`src/rtl/swt16_pkg.sv`:
```
// -----------------------------------------------------------------------------
// swt16_pkg
// Shared definitions for the PMEM boot loader path.
//   loader_state_t       : loader FSM state encoding (also exported for debug)
//   PMEM_BYTES_PER_WORD  : PMEM words are assembled from this many bytes
//   PC_INCREMENT_DEFAULT : byte-address step between consecutive instructions
// -----------------------------------------------------------------------------
package swt16_pkg;

   typedef enum logic [2:0] {
      ST_IDLE   = 3'd0,
      ST_LO     = 3'd1,
      ST_HI     = 3'd2,
      ST_WR     = 3'd3,
      ST_DONE   = 3'd4,
      ST_CHK_LO = 3'd5,
      ST_CHK_HI = 3'd6,
      ST_ERR    = 3'd7
   } loader_state_t;

   localparam int PMEM_BYTES_PER_WORD  = 2;
   localparam int PC_INCREMENT_DEFAULT = 2;

endpackage

```
`src/rtl/pmem_loader_word_asm.sv`:
```
// -----------------------------------------------------------------------------
// pmem_loader_word_asm
// Byte-lane register that assembles a 16-bit word from two bytes, low byte
// first. Used both for program words and for the checksum trailer.
// Ports:
//   clock     in   rising-edge clock
//   reset     in   asynchronous active-low reset
//   lo_en     in   capture data into the low lane this cycle
//   hi_en     in   capture data into the high lane this cycle
//   data      in   byte to capture
//   word_next out  the word as it stands after this cycle's capture; while
//                  hi_en is high it already carries the incoming high byte,
//                  so the owner can consume the complete word in the same
//                  cycle the second byte arrives
// -----------------------------------------------------------------------------
module pmem_loader_word_asm
   import swt16_pkg::*;
(
   input  logic        clock,
   input  logic        reset,
   input  logic        lo_en,
   input  logic        hi_en,
   input  logic [7:0]  data,
   output logic [15:0] word_next
);

   logic [7:0] lo_q;
   logic [7:0] hi_q;

   always_ff @(posedge clock or negedge reset) begin
      if (!reset) begin
         lo_q <= 8'h00;
         hi_q <= 8'h00;
      end else begin
         if (lo_en) lo_q <= data;
         if (hi_en) hi_q <= data;
      end
   end

   always_comb begin
      word_next = {hi_q, lo_q};
      if (hi_en) word_next = {data, lo_q};
   end

endmodule

```
`src/rtl/pmem_loader.sv`:
```
// -----------------------------------------------------------------------------
// pmem_loader
// Streams a program image from a byte link into PMEM and holds the core in
// reset until the whole image has been written.
//
// Optional feature: define PMEM_LOADER_CHECKSUM_EN to require a 2-byte
// trailer (low byte first) equal to the 16-bit sum of all written words.
//
// Handshake: a byte moves on every rising edge where in_byte_valid and
// out_byte_ready are both high. out_byte_ready depends only on the state, so
// the source may raise or drop valid at any time without losing a byte.
//
// Ports:
//   clock          in   rising-edge clock
//   reset          in   asynchronous active-low reset
//   in_start       in   start pulse, honoured only in IDLE, DONE or ERR
//   in_base_addr   in   first PMEM byte address (sampled with in_start)
//   in_num_words   in   image length in words (sampled with in_start)
//   in_byte        in   byte data
//   in_byte_valid  in   byte valid
//   out_byte_ready out  loader accepts a byte this cycle
//   out_pmem_wr_en out  PMEM write strobe, one cycle per word
//   out_pmem_addr  out  PMEM write address (holds between writes)
//   out_pmem_word  out  PMEM write data (holds between writes)
//   out_cpu_hold   out  1 = keep the core in reset
//   out_done       out  image loaded (level)
//   out_error      out  checksum mismatch, held until the next start
//   out_state      out  current FSM state (loader_state_t encoding)
// -----------------------------------------------------------------------------
module pmem_loader
   import swt16_pkg::*;
#(
   parameter int PMEM_ADDR_WIDTH = 12,
   parameter int PMEM_WORD_WIDTH = 8 * PMEM_BYTES_PER_WORD,
   parameter int PC_INCREMENT    = PC_INCREMENT_DEFAULT,
   parameter int CNT_WIDTH       = 12
) (
   input  logic                       clock,
   input  logic                       reset,
   input  logic                       in_start,
   input  logic [PMEM_ADDR_WIDTH-1:0] in_base_addr,
   input  logic [CNT_WIDTH-1:0]       in_num_words,
   input  logic [7:0]                 in_byte,
   input  logic                       in_byte_valid,
   output logic                       out_byte_ready,
   output logic                       out_pmem_wr_en,
   output logic [PMEM_ADDR_WIDTH-1:0] out_pmem_addr,
   output logic [PMEM_WORD_WIDTH-1:0] out_pmem_word,
   output logic                       out_cpu_hold,
   output logic                       out_done,
   output logic                       out_error,
   output logic [2:0]                 out_state
);

   loader_state_t state_q;
   loader_state_t state_d;
   loader_state_t after_last;

   logic [PMEM_ADDR_WIDTH-1:0] addr_q;
   logic [CNT_WIDTH-1:0]       cnt_q;
   logic [PMEM_ADDR_WIDTH-1:0] pmem_addr_q;
   logic [PMEM_WORD_WIDTH-1:0] pmem_word_q;
   logic [15:0]                asm_word;
   logic                       xfer;
   logic                       start_take;
   logic                       lo_en;
   logic                       hi_en;

`ifdef PMEM_LOADER_CHECKSUM_EN
   logic [15:0] sum_q;
   logic        trailer_ok;
   assign after_last = ST_CHK_LO;
   assign trailer_ok = (asm_word == sum_q);
`else
   assign after_last = ST_DONE;
`endif

   assign xfer       = in_byte_valid && out_byte_ready;
   assign start_take = in_start &&
                       ((state_q == ST_IDLE) || (state_q == ST_DONE) || (state_q == ST_ERR));
   assign lo_en      = xfer && ((state_q == ST_LO) || (state_q == ST_CHK_LO));
   assign hi_en      = xfer && ((state_q == ST_HI) || (state_q == ST_CHK_HI));

   pmem_loader_word_asm u_word_asm (
      .clock     (clock),
      .reset     (reset),
      .lo_en     (lo_en),
      .hi_en     (hi_en),
      .data      (in_byte),
      .word_next (asm_word)
   );

   // ---------------------------------------------------------------- state reg
   always_ff @(posedge clock or negedge reset) begin
      if (!reset) state_q <= ST_IDLE;
      else        state_q <= state_d;
   end

   // ---------------------------------------------------------------- next state
   always_comb begin
      state_d = state_q;
      case (state_q)
         ST_IDLE, ST_DONE, ST_ERR: begin
            if (in_start) state_d = (in_num_words == '0) ? after_last : ST_LO;
         end
         ST_LO:     if (xfer) state_d = ST_HI;
         ST_HI:     if (xfer) state_d = ST_WR;
         // cnt_q still holds the pre-decrement count here, so 1 means last word.
         ST_WR:     state_d = (cnt_q == CNT_WIDTH'(1)) ? after_last : ST_LO;
`ifdef PMEM_LOADER_CHECKSUM_EN
         ST_CHK_LO: if (xfer) state_d = ST_CHK_HI;
         ST_CHK_HI: if (xfer) state_d = trailer_ok ? ST_DONE : ST_ERR;
`endif
         default:   state_d = ST_IDLE;
      endcase
   end

   // ---------------------------------------------------------------- outputs
   always_comb begin
      out_byte_ready = 1'b0;
      out_pmem_wr_en = 1'b0;
      out_cpu_hold   = 1'b1;
      out_done       = 1'b0;
      out_error      = 1'b0;
      case (state_q)
         ST_LO, ST_HI, ST_CHK_LO, ST_CHK_HI: out_byte_ready = 1'b1;
         ST_WR:   out_pmem_wr_en = 1'b1;
         ST_DONE: begin
            out_cpu_hold = 1'b0;
            out_done     = 1'b1;
         end
`ifdef PMEM_LOADER_CHECKSUM_EN
         ST_ERR:  out_error = 1'b1;
`endif
         default: ;
      endcase
   end

   assign out_pmem_addr = pmem_addr_q;
   assign out_pmem_word = pmem_word_q;
   assign out_state     = state_q;

   // ---------------------------------------------------------------- datapath
   // The write address/data are registered when the high byte arrives so
   // they are stable through the WR cycle and hold afterwards, even while
   // the next word's low byte is being captured.
   always_ff @(posedge clock or negedge reset) begin
      if (!reset) begin
         addr_q      <= '0;
         cnt_q       <= '0;
         pmem_addr_q <= '0;
         pmem_word_q <= '0;
      end else begin
         if (start_take) begin
            addr_q <= in_base_addr;
            cnt_q  <= in_num_words;
         end
         if ((state_q == ST_HI) && xfer) begin
            pmem_addr_q <= addr_q;
            pmem_word_q <= asm_word;
         end
         if (state_q == ST_WR) begin
            // Wraps modulo 2^PMEM_ADDR_WIDTH by truncation.
            addr_q <= addr_q + PMEM_ADDR_WIDTH'(PC_INCREMENT);
            cnt_q  <= cnt_q - CNT_WIDTH'(1);
         end
      end
   end

`ifdef PMEM_LOADER_CHECKSUM_EN
   always_ff @(posedge clock or negedge reset) begin
      if (!reset) begin
         sum_q <= 16'h0000;
      end else if (start_take) begin
         sum_q <= 16'h0000;
      end else if (state_q == ST_WR) begin
         sum_q <= sum_q + pmem_word_q;
      end
   end
`endif

endmodule

```
`config.mk`:
```
export PLATFORM = ihp-sg13g2
export DESIGN_NAME = pmem_loader
export DESIGN_NICKNAME = d
export VERILOG_FILES = /design/src/rtl/swt16_pkg.sv /design/src/rtl/pmem_loader_word_asm.sv /design/src/rtl/pmem_loader.sv
export SDC_FILE = /design/constraint.sdc
export NUM_CORES = 1
export LEC_CHECK = 0
export BUFFER_PORTS_ARGS = -buffer_cell sg13g2_buf_2
export CORE_UTILIZATION = 40
export CTS_BUF_LIST = sg13g2_buf_16
export CTS_CLUSTER_DIAMETER = 30
export DETAILED_ROUTE_END_ITERATION = 12
export GPL_ROUTABILITY_DRIVEN = 0
export PLACE_DENSITY = 0.67
export SKIP_LAST_GASP = 1
export SLEW_MARGIN = 20
export SYNTH_ARGS = -nofsm -noshare
export SYNTH_HDL_FRONTEND = slang
export SYNTH_HIERARCHICAL = 1
export SYNTH_SLANG_ARGS = --single-unit
```
`constraint.sdc`:
```
create_clock -name clock -period 1.4 [get_ports clock]
set_clock_uncertainty 0.05 [all_clocks]
set_input_delay 0.07 -clock clock [delete_from_list [all_inputs] [get_ports clock]]
set_output_delay 0.07 -clock clock [all_outputs]
set_load 0.005 [all_outputs]
```
# Yosys cells after proc, flatten, opt, wreduce, memory -nomap -nowiden
# Index checks and enable logic that the tools add are counted.
word_totals:
  reg_bits: 71
  latch_bits: 0
  ramBits: 0
  mem_bits_ro: 0
  input_bits: 36
  out_inout_bits: 36
  wordCells: 50
  n_memories: 0
classes:
  n_addsub: 2
  multipliers: 0
  div: 0
  n_lt_le_gt_ge: 0
  eq_ne: 11
  shift: 0
  mux: 15
  bitwise_logic: 0
  n_reduce_logical: 15
ops:
  columns: ["op", "count"]
  rows:
  - ["$mux 12", 4]
  - ["$mux 16", 1]
  - ["$mux 3", 5]
  - ["$add 12x2->12 const B", 1]
  - ["$eq 12x1->1 const B", 1]
  - ["$eq 3x3->1 const B", 4]
  - ["$logic_not 12->1", 1]
  - ["$pmux 3 s4", 1]
  - ["$sub 12x1->12 const B", 1]
  - ["$eq 3x2->1 const B", 2]
  - ["$ne 2x2->1 const B", 3]
  - ["$logic_and 1x1->1", 5]
  - ["$logic_or 1x1->1", 4]
  - ["$mux 1", 4]
  - ["$reduce_or 4->1", 1]
  - ["$eq 3x1->1 const B", 1]
  - ["$logic_not 3->1", 1]
  - ["$reduce_and 3->1", 1]
  - ["$reduce_or 3->1", 1]
  - ["$reduce_bool 2->1", 1]

# Logic depth before layout (Yosys ltp)
# Gate-level depths: netlist (run 1).
logic_depth:
  depth_word: 6
  ltp_mapped: 8
  mapped_depth_nobuf: 5

# Cells and area by module
# The synthesis (run 1) kept the hierarchy.
by_module_without_submodules:
  columns: ["module", "instances", "cells_per_inst", "area_each_um2"]
  rows:
  - ["pmem_loader", 1, 262, 4895.0]
  - ["pmem_loader_word_asm", 1, 34, 1164.8]

# Least setup slack after synthesis (run 1)
# OpenSTA, ideal clock, no wires.
synth_path:
  path_kind: "reg-to-reg"
  start: "register state_q[0] (netlist: out_state[0])"
  end: "register addr_q[11]"
  setup_ns: 0.127
  arrival_time_ns: 0.921
  t_required_ns: 1.223
  setup_slack_ns: 0.303
  stages_incl_launch_ff: 8
  period_less_slack_ns: 1.097
  cell_sequence: "dfrbpq_1 buf_8 nand3b_1 buf_4 nor3_2 and3_1 a22oi_1 o21ai_1"
synth_between:
  elab_chain_cells: 5
  elab_cells_between_ends: 9
  cone_classes: "eq/ne: 3; mux: 1; reduce/logical: 5"
synth_rtl:
  columns: ["item", "line_no", "source"]
  rows:
  - ["start, declared", "pmem_loader.sv:55", "loader_state_t state_q;"]
  - ["start signal, assigned", "pmem_loader.sv:96", "else state_q <= state_d;"]
  - ["$eq 3x3->1 / $logic_not 3->1 (equally long branches)", "pmem_loader.sv:80", "((state_q == ST_IDLE) || (state_q == ST_DONE) || (state_q == ST_ERR));"]
  - ["$logic_or 1x1->1 (2 in a row)", "pmem_loader.sv:80", null]
  - ["$logic_and 1x1->1", "pmem_loader.sv:79", "assign start_take = in_start &&"]
  - ["$reduce_bool 2->1 (no source line)", null, null]
  - ["end signal, assigned", "pmem_loader.sv:155", "addr_q <= in_base_addr;"]
  - ["end signal, assigned", "pmem_loader.sv:164", "addr_q <= addr_q + PMEM_ADDR_WIDTH'(PC_INCREMENT);"]
  - ["end, declared", "pmem_loader.sv:59", "logic [PMEM_ADDR_WIDTH-1:0] addr_q;"]
# Parallel ways exist; a longest one is shown, timed or not.
# A chain may end at the register's enable or synchronous reset.

# Final worst setup path (run 1)
layout_path:
  start: "register state_q[0] (netlist: out_state[0])"
  end: "register cnt_q[10]"
layout_between:
  elab_chain_cells: 5
  elab_cells_between_ends: 9
  cone_classes: "eq/ne: 3; mux: 1; reduce/logical: 5"
layout_rtl:
  columns: ["item", "line_no", "source"]
  rows:
  - ["$eq 3x3->1 / $logic_not 3->1 (equally long branches)", "pmem_loader.sv:80", null]
  - ["$logic_or 1x1->1 (2 in a row)", "pmem_loader.sv:80", null]
  - ["$logic_and 1x1->1", "pmem_loader.sv:79", null]
  - ["$reduce_bool 2->1 (no source line)", null, null]
  - ["end signal, assigned", "pmem_loader.sv:156", "cnt_q <= in_num_words;"]
  - ["end signal, assigned", "pmem_loader.sv:165", "cnt_q <= cnt_q - CNT_WIDTH'(1);"]
  - ["end, declared", "pmem_loader.sv:60", "logic [CNT_WIDTH-1:0] cnt_q;"]
# Parallel ways exist; a longest one is shown, timed or not.

==> impl_metrics.tcl, run 1 <==
set metrics [dict create \
    clk_latency_ps 210 \
    sw_frac_of_total_pct 22.37 \
    crit_required_ps 1420 \
    drc 0 \
    ys_seq_area_share_pct 57.40 \
    drt_iter0_drc 164 \
    power_frac_comb_pct 21.8 \
    setup_violations 0 \
    min_path_type "in -> reg" \
    preCtsSetupSlack_ps 153.1 \
    synth_seq_cells 71 \
    numCtsBuffers 17 \
    end_kind "flip-flop" \
    rows 32 \
    ant_nets 0 \
    yosys-top-cells-area "dfrbpq_1 57%, mux2_1 13%, a21oi_1 2.7%" \
    area_growth_pct 27.13 \
    grt_use_total_pct 6.406 \
    syn_avg_cell_area_sq_um 20.47 \
    ir_drop_uv 10280 \
    crit_type "reg -> reg" \
    num_vias 2565 \
    layout-drive-gt1-share_pct 22.27 \
    hold_viol 0 \
    grt_pass1_wl_mm 17.96 \
    finalMaxSlewViolations 0 \
    cts_sinks 71 \
    portBuffers 70 \
    outcome "finished with violations" \
    max_stage_delay_ps 240 \
    cts_tree "done" \
    synth_top_area_share_pct 57.40 \
    coreArea_sq_mm 0.01481 \
    die-area_sq_mm 0.02499 \
    path_max_fanout 8 \
    rsz0062_at_grt "false" \
    place_hpwl_mm 8.559 \
    clockBufferDepth 2 \
    p_int_mw 6.862 \
    yosysWarnings 4 \
    pwr-share-seq_pct 50.3 \
    root_buffer "buf_16" \
    path_cells "nand3b_1 > buf_1 > inv_1 > nor2_1 > o21ai_1 > nand3_1" \
    cts_resized 0 \
    antenna_found_initial 0 \
    powerDensity_mw_per_mm2 1147 \
    violations "max-fanout violations" \
    max_freq_mhz 795.4 \
    crit_slowest_cell "dfrbpq_1" \
    fin_crit_sh_pct 89.80 \
    ys_types 31 \
    htreeDepth 4 \
    routed_wl_mm 11.23 \
    dieHeight_um 158.1 \
    maxCapViolations 0 \
    tns_ps 0 \
    grt_max_degree 17 \
    drtPass1Iterations 4 \
    path_clk_slew_ps 20 \
    syn_inst 296 \
    routedWlPerCell_um 26.62 \
    viasPerCell 6.078 \
    period_needed_ps 1257 \
    synth_fp_nets 332 \
    die_x_um 158.1 \
    switchingPower_mw 1.978 \
    io_pins 72 \
    fin_nets 451 \
    stdcell_area_sq_mm 0.007704 \
    taps 0 \
    num_antenna_cells 0 \
    max_slew_margin_pct 88.56 \
    placed_cell_area_sq_mm 0.006681 \
    drv_fanout 1 \
    synthesis.area_sq_mm 0.006060 \
    grt_pass1_vias 2873 \
    cp-start-kind "flip-flop" \
    tightest_slew_ps 286.8 \
    synth.largest_area_cell "dfrbpq_1" \
    fillCellCount 804 \
    critPathArrivalTime_ps 1280 \
    initial_core_util_pct 40.93 \
    p_leak_nw 504.5 \
    setup_slack_ps 142.8 \
    p_clk_share_pct 27.8 \
    grt-ovfl-total 0 \
]
## worst paths after layout
path	startpoint	to	slack, ps	cells after the start
max	out_state[0]$_DFFE_PN0P_	cnt_q[10]$_DFFE_PN0P_	140	6
min	in_num_words[5]	cnt_q[5]$_DFFE_PN0P_	10	3
max reg2reg	out_state[0]$_DFFE_PN0P_	cnt_q[10]$_DFFE_PN0P_	140	6
min reg2reg	cnt_q[9]$_DFFE_PN0P_	cnt_q[9]$_DFFE_PN0P_	250	2
max in group asynchronous	reset	out_pmem_word[12]$_DFFE_PN0P_	800	3
min in group asynchronous	reset	addr_q[3]$_DFFE_PN0P_	50	1
## worst max-delay path, delay by kind of cell, from the launching register on
family / cells / cell delay (ps)
flops: 1 / 240
buf+inv: 2 / 320
compound gates: 1 / 130
simple gates: 3 / 390
## flip-flops by register name, summed over array words and instances (netlist names)
| register | cells |
|---|---|
| cnt_q | 12 |
| out_state | 3 |
| u_word_asm/hi_q | 8 |
| out_pmem_word | 16 |
| u_word_asm/lo_q | 8 |
| out_pmem_addr | 12 |
| addr_q | 12 |
## synth_stat cells
library cell / n
xor2_1: 1
or2_1: 3
buf_4: 1
a22oi_1: 6
o21ai_1: 14
nor2b_1: 5
tielo: 1
dfrbpq_1: 71
nor3_1: 16
buf_16: 2
a21oi_1: 18
nor2_1: 19
nand2b_1: 4
buf_2: 7
buf_8: 3
nand3b_1: 2
or3_1: 2
nand2_1: 16
a21oi_2: 1
nor4_1: 6
nor3_2: 2
nand4_1: 1
and3_1: 3
a221oi_1: 9
and2_1: 3
mux2_1: 45
nand3_1: 8
buf_1: 3
or4_1: 1
a21o_1: 5
inv_1: 18
## stage by stage
| stage | std cells | hold slack, ps | power (mW) | util [%] |
|---|---|---|---|---|
| after global placement | 383 | 210.6 | 6.336 | 45.12 |
| after CTS | 418 | 0.06960 | 8.915 | 51.65 |
| after global routing | 422 | 2.540 | 9.295 | 52.03 |
| after floorplan | 296 | 117.0 | 5.720 | - |
| final | 422 | 9.796 | 8.840 | 52.03 |
| after detailed placement | 383 | 208.9 | 6.393 | 45.12 |
## final cells by class
| class | count | area [sq um] | share of cell area, % |
|---|---|---|---|
| sequential | 71 | 3478 | 45.15 |
| multi-input combinational | 190 | 2215 | 28.76 |
| timing repair buffer | 116 | 1085 | 14.08 |
| clock buffer | 17 | 771.1 | 10.01 |
| inverter | 18 | 97.98 | 1.272 |
| clock inverter | 9 | 48.99 | 0.6359 |
| tie | 1 | 7.258 | 0.09421 |
## layout by cell type, fill, tap and decap left out, types with 2 or more instances in the layout
| cell type | synthesis | layout |
|---|---|---|
| buf_2 | 7 | 74 |
| dfrbpq_1 | 71 | 71 |
| mux2_1 | 45 | 45 |
| buf_1 | 3 | 30 |
| inv_1 | 18 | 27 |
| nor2_1 | 19 | 19 |
| a21oi_1 | 18 | 18 |
| buf_16 | 2 | 17 |
| nand2_1 | 16 | 16 |
| nor3_1 | 16 | 16 |
| o21ai_1 | 14 | 14 |
| dlygate4sd3_1 | 0 | 12 |
| a221oi_1 | 9 | 9 |
| nand3_1 | 8 | 8 |
| a22oi_1 | 6 | 6 |
| nor4_1 | 6 | 6 |
| nor2b_1 | 5 | 5 |
| a21o_1 | 5 | 5 |
| nand2b_1 | 4 | 4 |
| and2_1 | 3 | 3 |
| or2_1 | 3 | 3 |
| and3_1 | 3 | 3 |
| nand3b_1 | 2 | 2 |
| nor3_2 | 2 | 2 |
| or3_1 | 2 | 2 |
## routing by layer
layer | global-route usage [%] | vias to the layer above | share of wire [%] | wire length (um)
Metal1 | - | 1354 | - | -
Metal5 | 0 | - | 0 | 0
Metal3 | 10.92 | 29 | 49 | 5496
Metal4 | 0 | 0 | 1.1 | 124
Metal2 | 15.14 | 1182 | 50 | 5610
## what timing repair did
item,4_1_cts,5_1_grt
hold buffers,9,3
setup endpoints to repair,0,1
setup buffers,0,1
hold endpoints to repair,9,3
## power by group through the flow
stage	Combinational, mW	Clock (mW)	Sequential (mW)
after floorplan	1.36	0	4.36
after global placement	1.89	0	4.45
after detailed placement	1.92	0	4.47
after CTS	1.95	2.50	4.46
after global routing	2.16	2.58	4.55
final	1.93	2.46	4.45
## cell families after synthesis
kind of cell,count (synthesis),synth area share [%]
AND/OR/NAND/NOR,91,13.53
flip-flops,71,57.40
AO/OA/AOI/OAI,53,9.308
multiplexers,45,13.47
buffers and inverters,34,5.928
XOR/XNOR,1,0.2395
other,1,0.1198
Note: power is estimated with default switching activity, not from simulation.
==> inputs of run 2 (changes only) <==
- RECOVER_POWER: not set -> 25
==> run 2 against run 1 <==
  * Flip-flop and latch count is the same
  * Die area is the same
  * Sequential power about the same
  * Hold slack is essentially flat
  * The run still ends with max-fanout violations unresolved
  * Core utilization is essentially flat
  * Largest power group unchanged
  * First-iteration DRC count stayed put
==> impl_metrics.tcl, run 2 (synthesis gave the netlist of run 1 again) <==
set metrics [dict create \
    instances_no_fill 422 \
    cts_sinks 71 \
    crit_required_ps 1420 \
    violations "max-fanout violations" \
    rows 32 \
    tns_ps 0 \
    final_common_cell "buf_2" \
    viasPerCell 6.083 \
    die-area_sq_mm 0.02499 \
    antenna_found_initial 0 \
    dieHeight_um 158.1 \
    maxCapViolations 0 \
    grt_pass1_wl_mm 17.96 \
    metal3_wirelength_mm 5.492 \
    register_area_sq_mm 0.003478 \
    clk_latency_ps 210 \
    tightest_slew_ps 286.8 \
    path_max_fanout 8 \
    finalMaxSlewViolations 0 \
    layout-drive-gt1-share_pct 21.80 \
    fin_nets 451 \
    ant_nets 0 \
    p_clk_share_pct 27.8 \
    max_freq_mhz 797.4 \
    drtPass1Iterations 4 \
    num_vias 2567 \
    pwr-share-seq_pct 50.4 \
    portBuffers 70 \
    grt_max_degree 17 \
    top_layer "Metal4" \
    grt-ovfl-total 0 \
    rsz0062_at_grt "false" \
    critPathArrivalTime_ps 1280 \
    hold_viol 0 \
    cp-start-kind "flip-flop" \
    path_cells "nand3b_1 > buf_1 > inv_1 > nor2_1 > o21ai_1 > nand3_1" \
    power_frac_comb_pct 21.8 \
    max_stage_delay_ps 240 \
    fillCellCount 806 \
    outcome "finished with violations" \
    period_needed_ps 1254 \
    metal2_length_mm 5.608 \
    p_leak_nw 504.3 \
    end_kind "flip-flop" \
    p_int_mw 6.861 \
    setup_violations 0 \
    multiInputGateArea_sq_mm 0.002215 \
    coreArea_sq_mm 0.01481 \
    ir_drop_uv 10280 \
    numCtsBuffers 17 \
    drv_fanout 1 \
    root_buffer "buf_16" \
    drc 0 \
    path_clk_slew_ps 20 \
    min_path_type "in -> reg" \
    wl_metal4_um 129 \
    routed_wl_mm 11.23 \
    cts_tree "done" \
    largest_register_ffs 16 \
    die_x_um 158.1 \
    routedWlPerCell_um 26.61 \
    max_slew_margin_pct 88.56 \
    crit_type "reg -> reg" \
    initial_core_util_pct 40.93 \
    htreeDepth 4 \
    grt_pass1_vias 2873 \
    powerDensity_mw_per_mm2 1148 \
    switchingPower_mw 1.977 \
    crit_slowest_cell "dfrbpq_1" \
    sw_frac_of_total_pct 22.37 \
    place_hpwl_mm 8.559 \
    r2r_slack_ps 150 \
    mostFrequentLayoutCells "72 x buf_2, 71 x dfrbpq_1, 45 x mux2_1" \
    taps 0 \
    fin_crit_sh_pct 89.57 \
    io_pins 72 \
    grt_use_total_pct 6.406 \
    area_growth_pct 27.07 \
    placed_cells 383 \
    clockBufferDepth 2 \
    drt_iter0_drc 164 \
    num_antenna_cells 0 \
]
run 2: changes by cell type in the layout (fill, tap and decap cells not counted):
cell / change
buf_1: +2
buf_2: -2
run 2: per-layer routing:
metal	GRT usage (%)	vias to the layer above
Metal3	10.92	31
Metal4	0	0
Metal5	0	-
Metal2	15.14	1183
Metal1	-	1353
run 2: power groups by stage:
| stage | Clock, mW | Combinational (mW) | Sequential [mW] |
|---|---|---|---|
| 3_5_place_dp | 0 | 1.92 | 4.47 |
| 4_1_cts | 2.50 | 1.95 | 4.46 |
| 5_1_grt | 2.58 | 2.16 | 4.55 |
| 3_3_place_gp | 0 | 1.89 | 4.45 |
| 6_report | 2.46 | 1.93 | 4.45 |
| 2_1_floorplan | 0 | 1.36 | 4.36 |
run 2: metrics by stage:
step	util (%)	hold slack, ps	area (sq um)	setup WS [ps]	power, mW
finish	52.01	9.794	7700	146.0	8.839
global route	52.01	2.540	7700	26.23	9.294
CTS	51.65	0.06960	7648	163.2	8.915
detailed placement	45.12	208.9	6681	153.1	6.393
global placement	45.12	210.6	6681	152.0	6.336
floorplan	-	117.0	6060	302.7	5.720
run 2: area by class of cell:
type	count	area share, %
clock buffer	17	10.01
clock inverter	9	0.6362
inverter	18	1.272
multi-input combinational	190	28.77
sequential	71	45.17
tie	1	0.09425
timing repair buffer	116	14.04
run 2: what timing repair did:
item | in CTS | in global routing
setup buffers | 0 | 1
hold endpoints to repair | 9 | 3
hold buffers | 9 | 3
setup endpoints to repair | 0 | 1
resized for setup | 0 | 0
run 2: path summary, 6_finish.rpt:
| check | startpoint | end | cells past startpoint |
|---|---|---|---|
| setup / recovery | out_state[0]$_DFFE_PN0P_ | cnt_q[10]$_DFFE_PN0P_ | 6 |
| hold / removal | in_num_words[5] | cnt_q[5]$_DFFE_PN0P_ | 3 |
| setup reg to reg | out_state[0]$_DFFE_PN0P_ | cnt_q[10]$_DFFE_PN0P_ | 6 |
| hold reg to reg | cnt_q[9]$_DFFE_PN0P_ | cnt_q[9]$_DFFE_PN0P_ | 2 |
| max in group asynchronous | reset | out_pmem_word[12]$_DFFE_PN0P_ | 3 |
| min in group asynchronous | reset | addr_q[3]$_DFFE_PN0P_ | 1 |
run 2: critical path, delay by kind of cell (launching register included):
kind,cells,cell delay (ps)
flip-flops,1,240
buffers and inverters,2,320
AO/OA/AOI/OAI,1,130
AND/OR/NAND/NOR,3,390
==> inputs of run 3 (changes only) <==
- ABC_AREA: not set -> 1
- clock period: 1.4 -> 1.55 ns (I/O delays scaled with it)
==> run 3 against run 2 <==
  * The run still ends with max-fanout violations unresolved
  * Hold slack gained 4.9 ps
  * Setup slack gained 93 ps
  * Clock-buffer cell count is the same
  * Combinational power is essentially flat
  * Global-route usage grew 0.12 points
  * Sequential share of layout area shrank 1.3 points
  * Flip-flop and latch count is the same
  * Largest power group unchanged
==> impl_metrics.tcl, run 3 <==
set metrics [dict create \
    outcome "finished with violations" \
    violations "max-fanout violations" \
    place_hpwl_mm 9.072 \
    tightest_slew_ps 321.1 \
    num_vias 2788 \
    cp-start-kind "flip-flop" \
    cts_sinks 71 \
    routed_wl_mm 11.72 \
    layout-drive-gt1-share_pct 20.49 \
    ys_seq_area_share_pct 55.26 \
    grt-ovfl-total 0 \
    syn_inst 363 \
    cts_resized 0 \
    die-area_sq_mm 0.02574 \
    max_freq_mhz 763.0 \
    io_pins 72 \
    ir_drop_uv 15120 \
    synth_fp_nets 399 \
    mostFrequentLayoutCells "71 x dfrbpq_1, 65 x buf_1, 53 x nand2_1" \
    path_max_fanout 8 \
    clockBufferDepth 2 \
    taps 0 \
    ant_nets 0 \
    synth_top_area_share_pct 55.26 \
    numCtsBuffers 17 \
    grt_pass1_vias 3018 \
    cts_tree "done" \
    preCtsSetupSlack_ps 129.7 \
    ys_types 30 \
    area_growth_pct 26.03 \
    finalPower_mw 8.152 \
    fin_crit_sh_pct 84.55 \
    period_needed_ps 1311 \
    powerDensity_mw_per_mm2 1028 \
    viasPerCell 5.655 \
    fin_nets 522 \
    hold_slack_ps 14.68 \
    routedWlPerCell_um 23.76 \
    grt_use_total_pct 6.529 \
    drtPass1Iterations 4 \
    initial_core_util_pct 41.69 \
    drc 0 \
    coreArea_sq_mm 0.01510 \
    synthesis.area_sq_mm 0.006294 \
    maxCapViolations 0 \
    antenna_found_initial 0 \
    ys_top_cells_by_count "71 x dfrbpq_1, 53 x nand2_1, 35 x inv_1" \
    hold_viol 0 \
    setup_slack_ps 239.4 \
    rsz0062_at_grt "false" \
    yosys-top-cells-area "dfrbpq_1 55%, nand2_1 6.1%, mux2_1 6.1%" \
    clk_latency_ps 210 \
    yosysWarnings 4 \
    die_x_um 160.4 \
    synth.largest_area_cell "dfrbpq_1" \
    min_path_type "in -> reg" \
    p_leak_nw 500.6 \
    synth_seq_cells 71 \
    drv_fanout 1 \
    finalMaxSlewViolations 0 \
    htreeDepth 4 \
    portBuffers 70 \
    ys.flop_type "dfrbpq_1" \
    tns_ps 0 \
    crit_type "reg -> reg" \
    grt_max_degree 17 \
    setup_violations 0 \
    max_slew_margin_pct 87.19 \
    dieHeight_um 160.4 \
    root_buffer "buf_16" \
    drt_iter0_drc 163 \
    rows 32 \
    path_clk_slew_ps 20 \
    largest_register_ffs 16 \
    syn_avg_cell_area_sq_um 17.34 \
    synthMostInstantiatedCell "dfrbpq_1" \
    final_common_cell "dfrbpq_1" \
    critPathArrivalTime_ps 1330 \
    grt_pass1_wl_mm 19.20 \
    num_antenna_cells 0 \
    crit_required_ps 1570 \
    end_kind "flip-flop" \
]
## run 3: changes by cell type after synthesis, sizes merged, moves of 6 or more
cell    before  now
nor4         6    0
o21ai       14   31
nor3        18    8
inv         18   38
mux2        45   21
a221oi       9    1
nand2       16   86
nor2        19   38
## run 3: logic make-up (layout without fill, tap and decap cells)
logic type / Yosys count / after routing / synth area share (%)
buffers and inverters: 52 / 182 / 7.611
DFF: 71 / 71 / 55.26
xor gates and xnor gates: 4 / 4 / 0.9225
other: 1 / 1 / 0.1153
AOI/OAI and AO/OA: 63 / 63 / 9.565
muxes: 21 / 21 / 6.054
and+or+nand+nor: 151 / 151 / 20.47
## run 3: through the flow
step / cells / area, sq um / utilization, %
finish: 493 / 7933 / 52.55
global route: 493 / 7933 / 52.55
CTS: 489 / 7962 / 52.74
detailed placement: 453 / 6978 / 46.23
global placement: 453 / 6978 / 46.23
floorplan: 363 / 6294 / -
## run 3: critical path, stage by stage, from the launching register on
cell and delay, ps:
dfrbpq_1 250, xnor2_1 170, nand2_2 110, nor2b_2 100
buf_1 140, buf_1 170, a21oi_1 90, o21ai_1 100
## run 3: report_power, final
part	internal, mW	total, mW	switching, mW
logic	0.865	1.94	1.08
clock network	1.60	2.24	0.642
registers	3.65	3.97	0.316
total	6.12	8.15	2.04
## run 3: final timing paths
kind | startpoint | endpoint | slack [ps] | cells past startpoint
min in group asynchronous | reset | out_state[0]$_DFFE_PN0P_ | 400 | 2
min | in_byte[2] | u_word_asm/lo_q[2]$_DFFE_PN0P_ | 10 | 3
max | out_state[0]$_DFFE_PN0P_ | addr_q[9]$_DFFE_PN0P_ | 240 | 7
max reg2reg | out_state[0]$_DFFE_PN0P_ | addr_q[9]$_DFFE_PN0P_ | 240 | 7
max in group asynchronous | reset | out_pmem_addr[11]$_DFFE_PN0P_ | 510 | 4
min reg2reg | u_word_asm/hi_q[6]$_DFFE_PN0P_ | u_word_asm/hi_q[6]$_DFFE_PN0P_ | 230 | 2
## run 3: cell type report
class                      instances  area [sq um]
clock buffer                      17         771.1
clock inverter                     9         48.99
fill                             864          7163
inverter                          38         266.7
multi-input combinational        239          2330
sequential                        71          3478
tie                                1         7.258
timing repair buffer             118          1031
## run 3: what timing repair did
action / CTS / global route
endpoints found under the setup margin: 0 / 6
hold endpoints to repair: 10 / 0
setup buffers: 0 / 4
hold buffers: 10 / 0
## run 3: layer usage
| metal | global-route usage (%) | routed length (um) | vias up |
|---|---|---|---|
| Metal5 | 0 | 0 | - |
| Metal2 | 16.36 | 6042 | 1251 |
| Metal4 | 0.01757 | 284 | 0 |
| Metal1 | - | - | 1493 |
| Metal3 | 10.42 | 5389 | 44 |
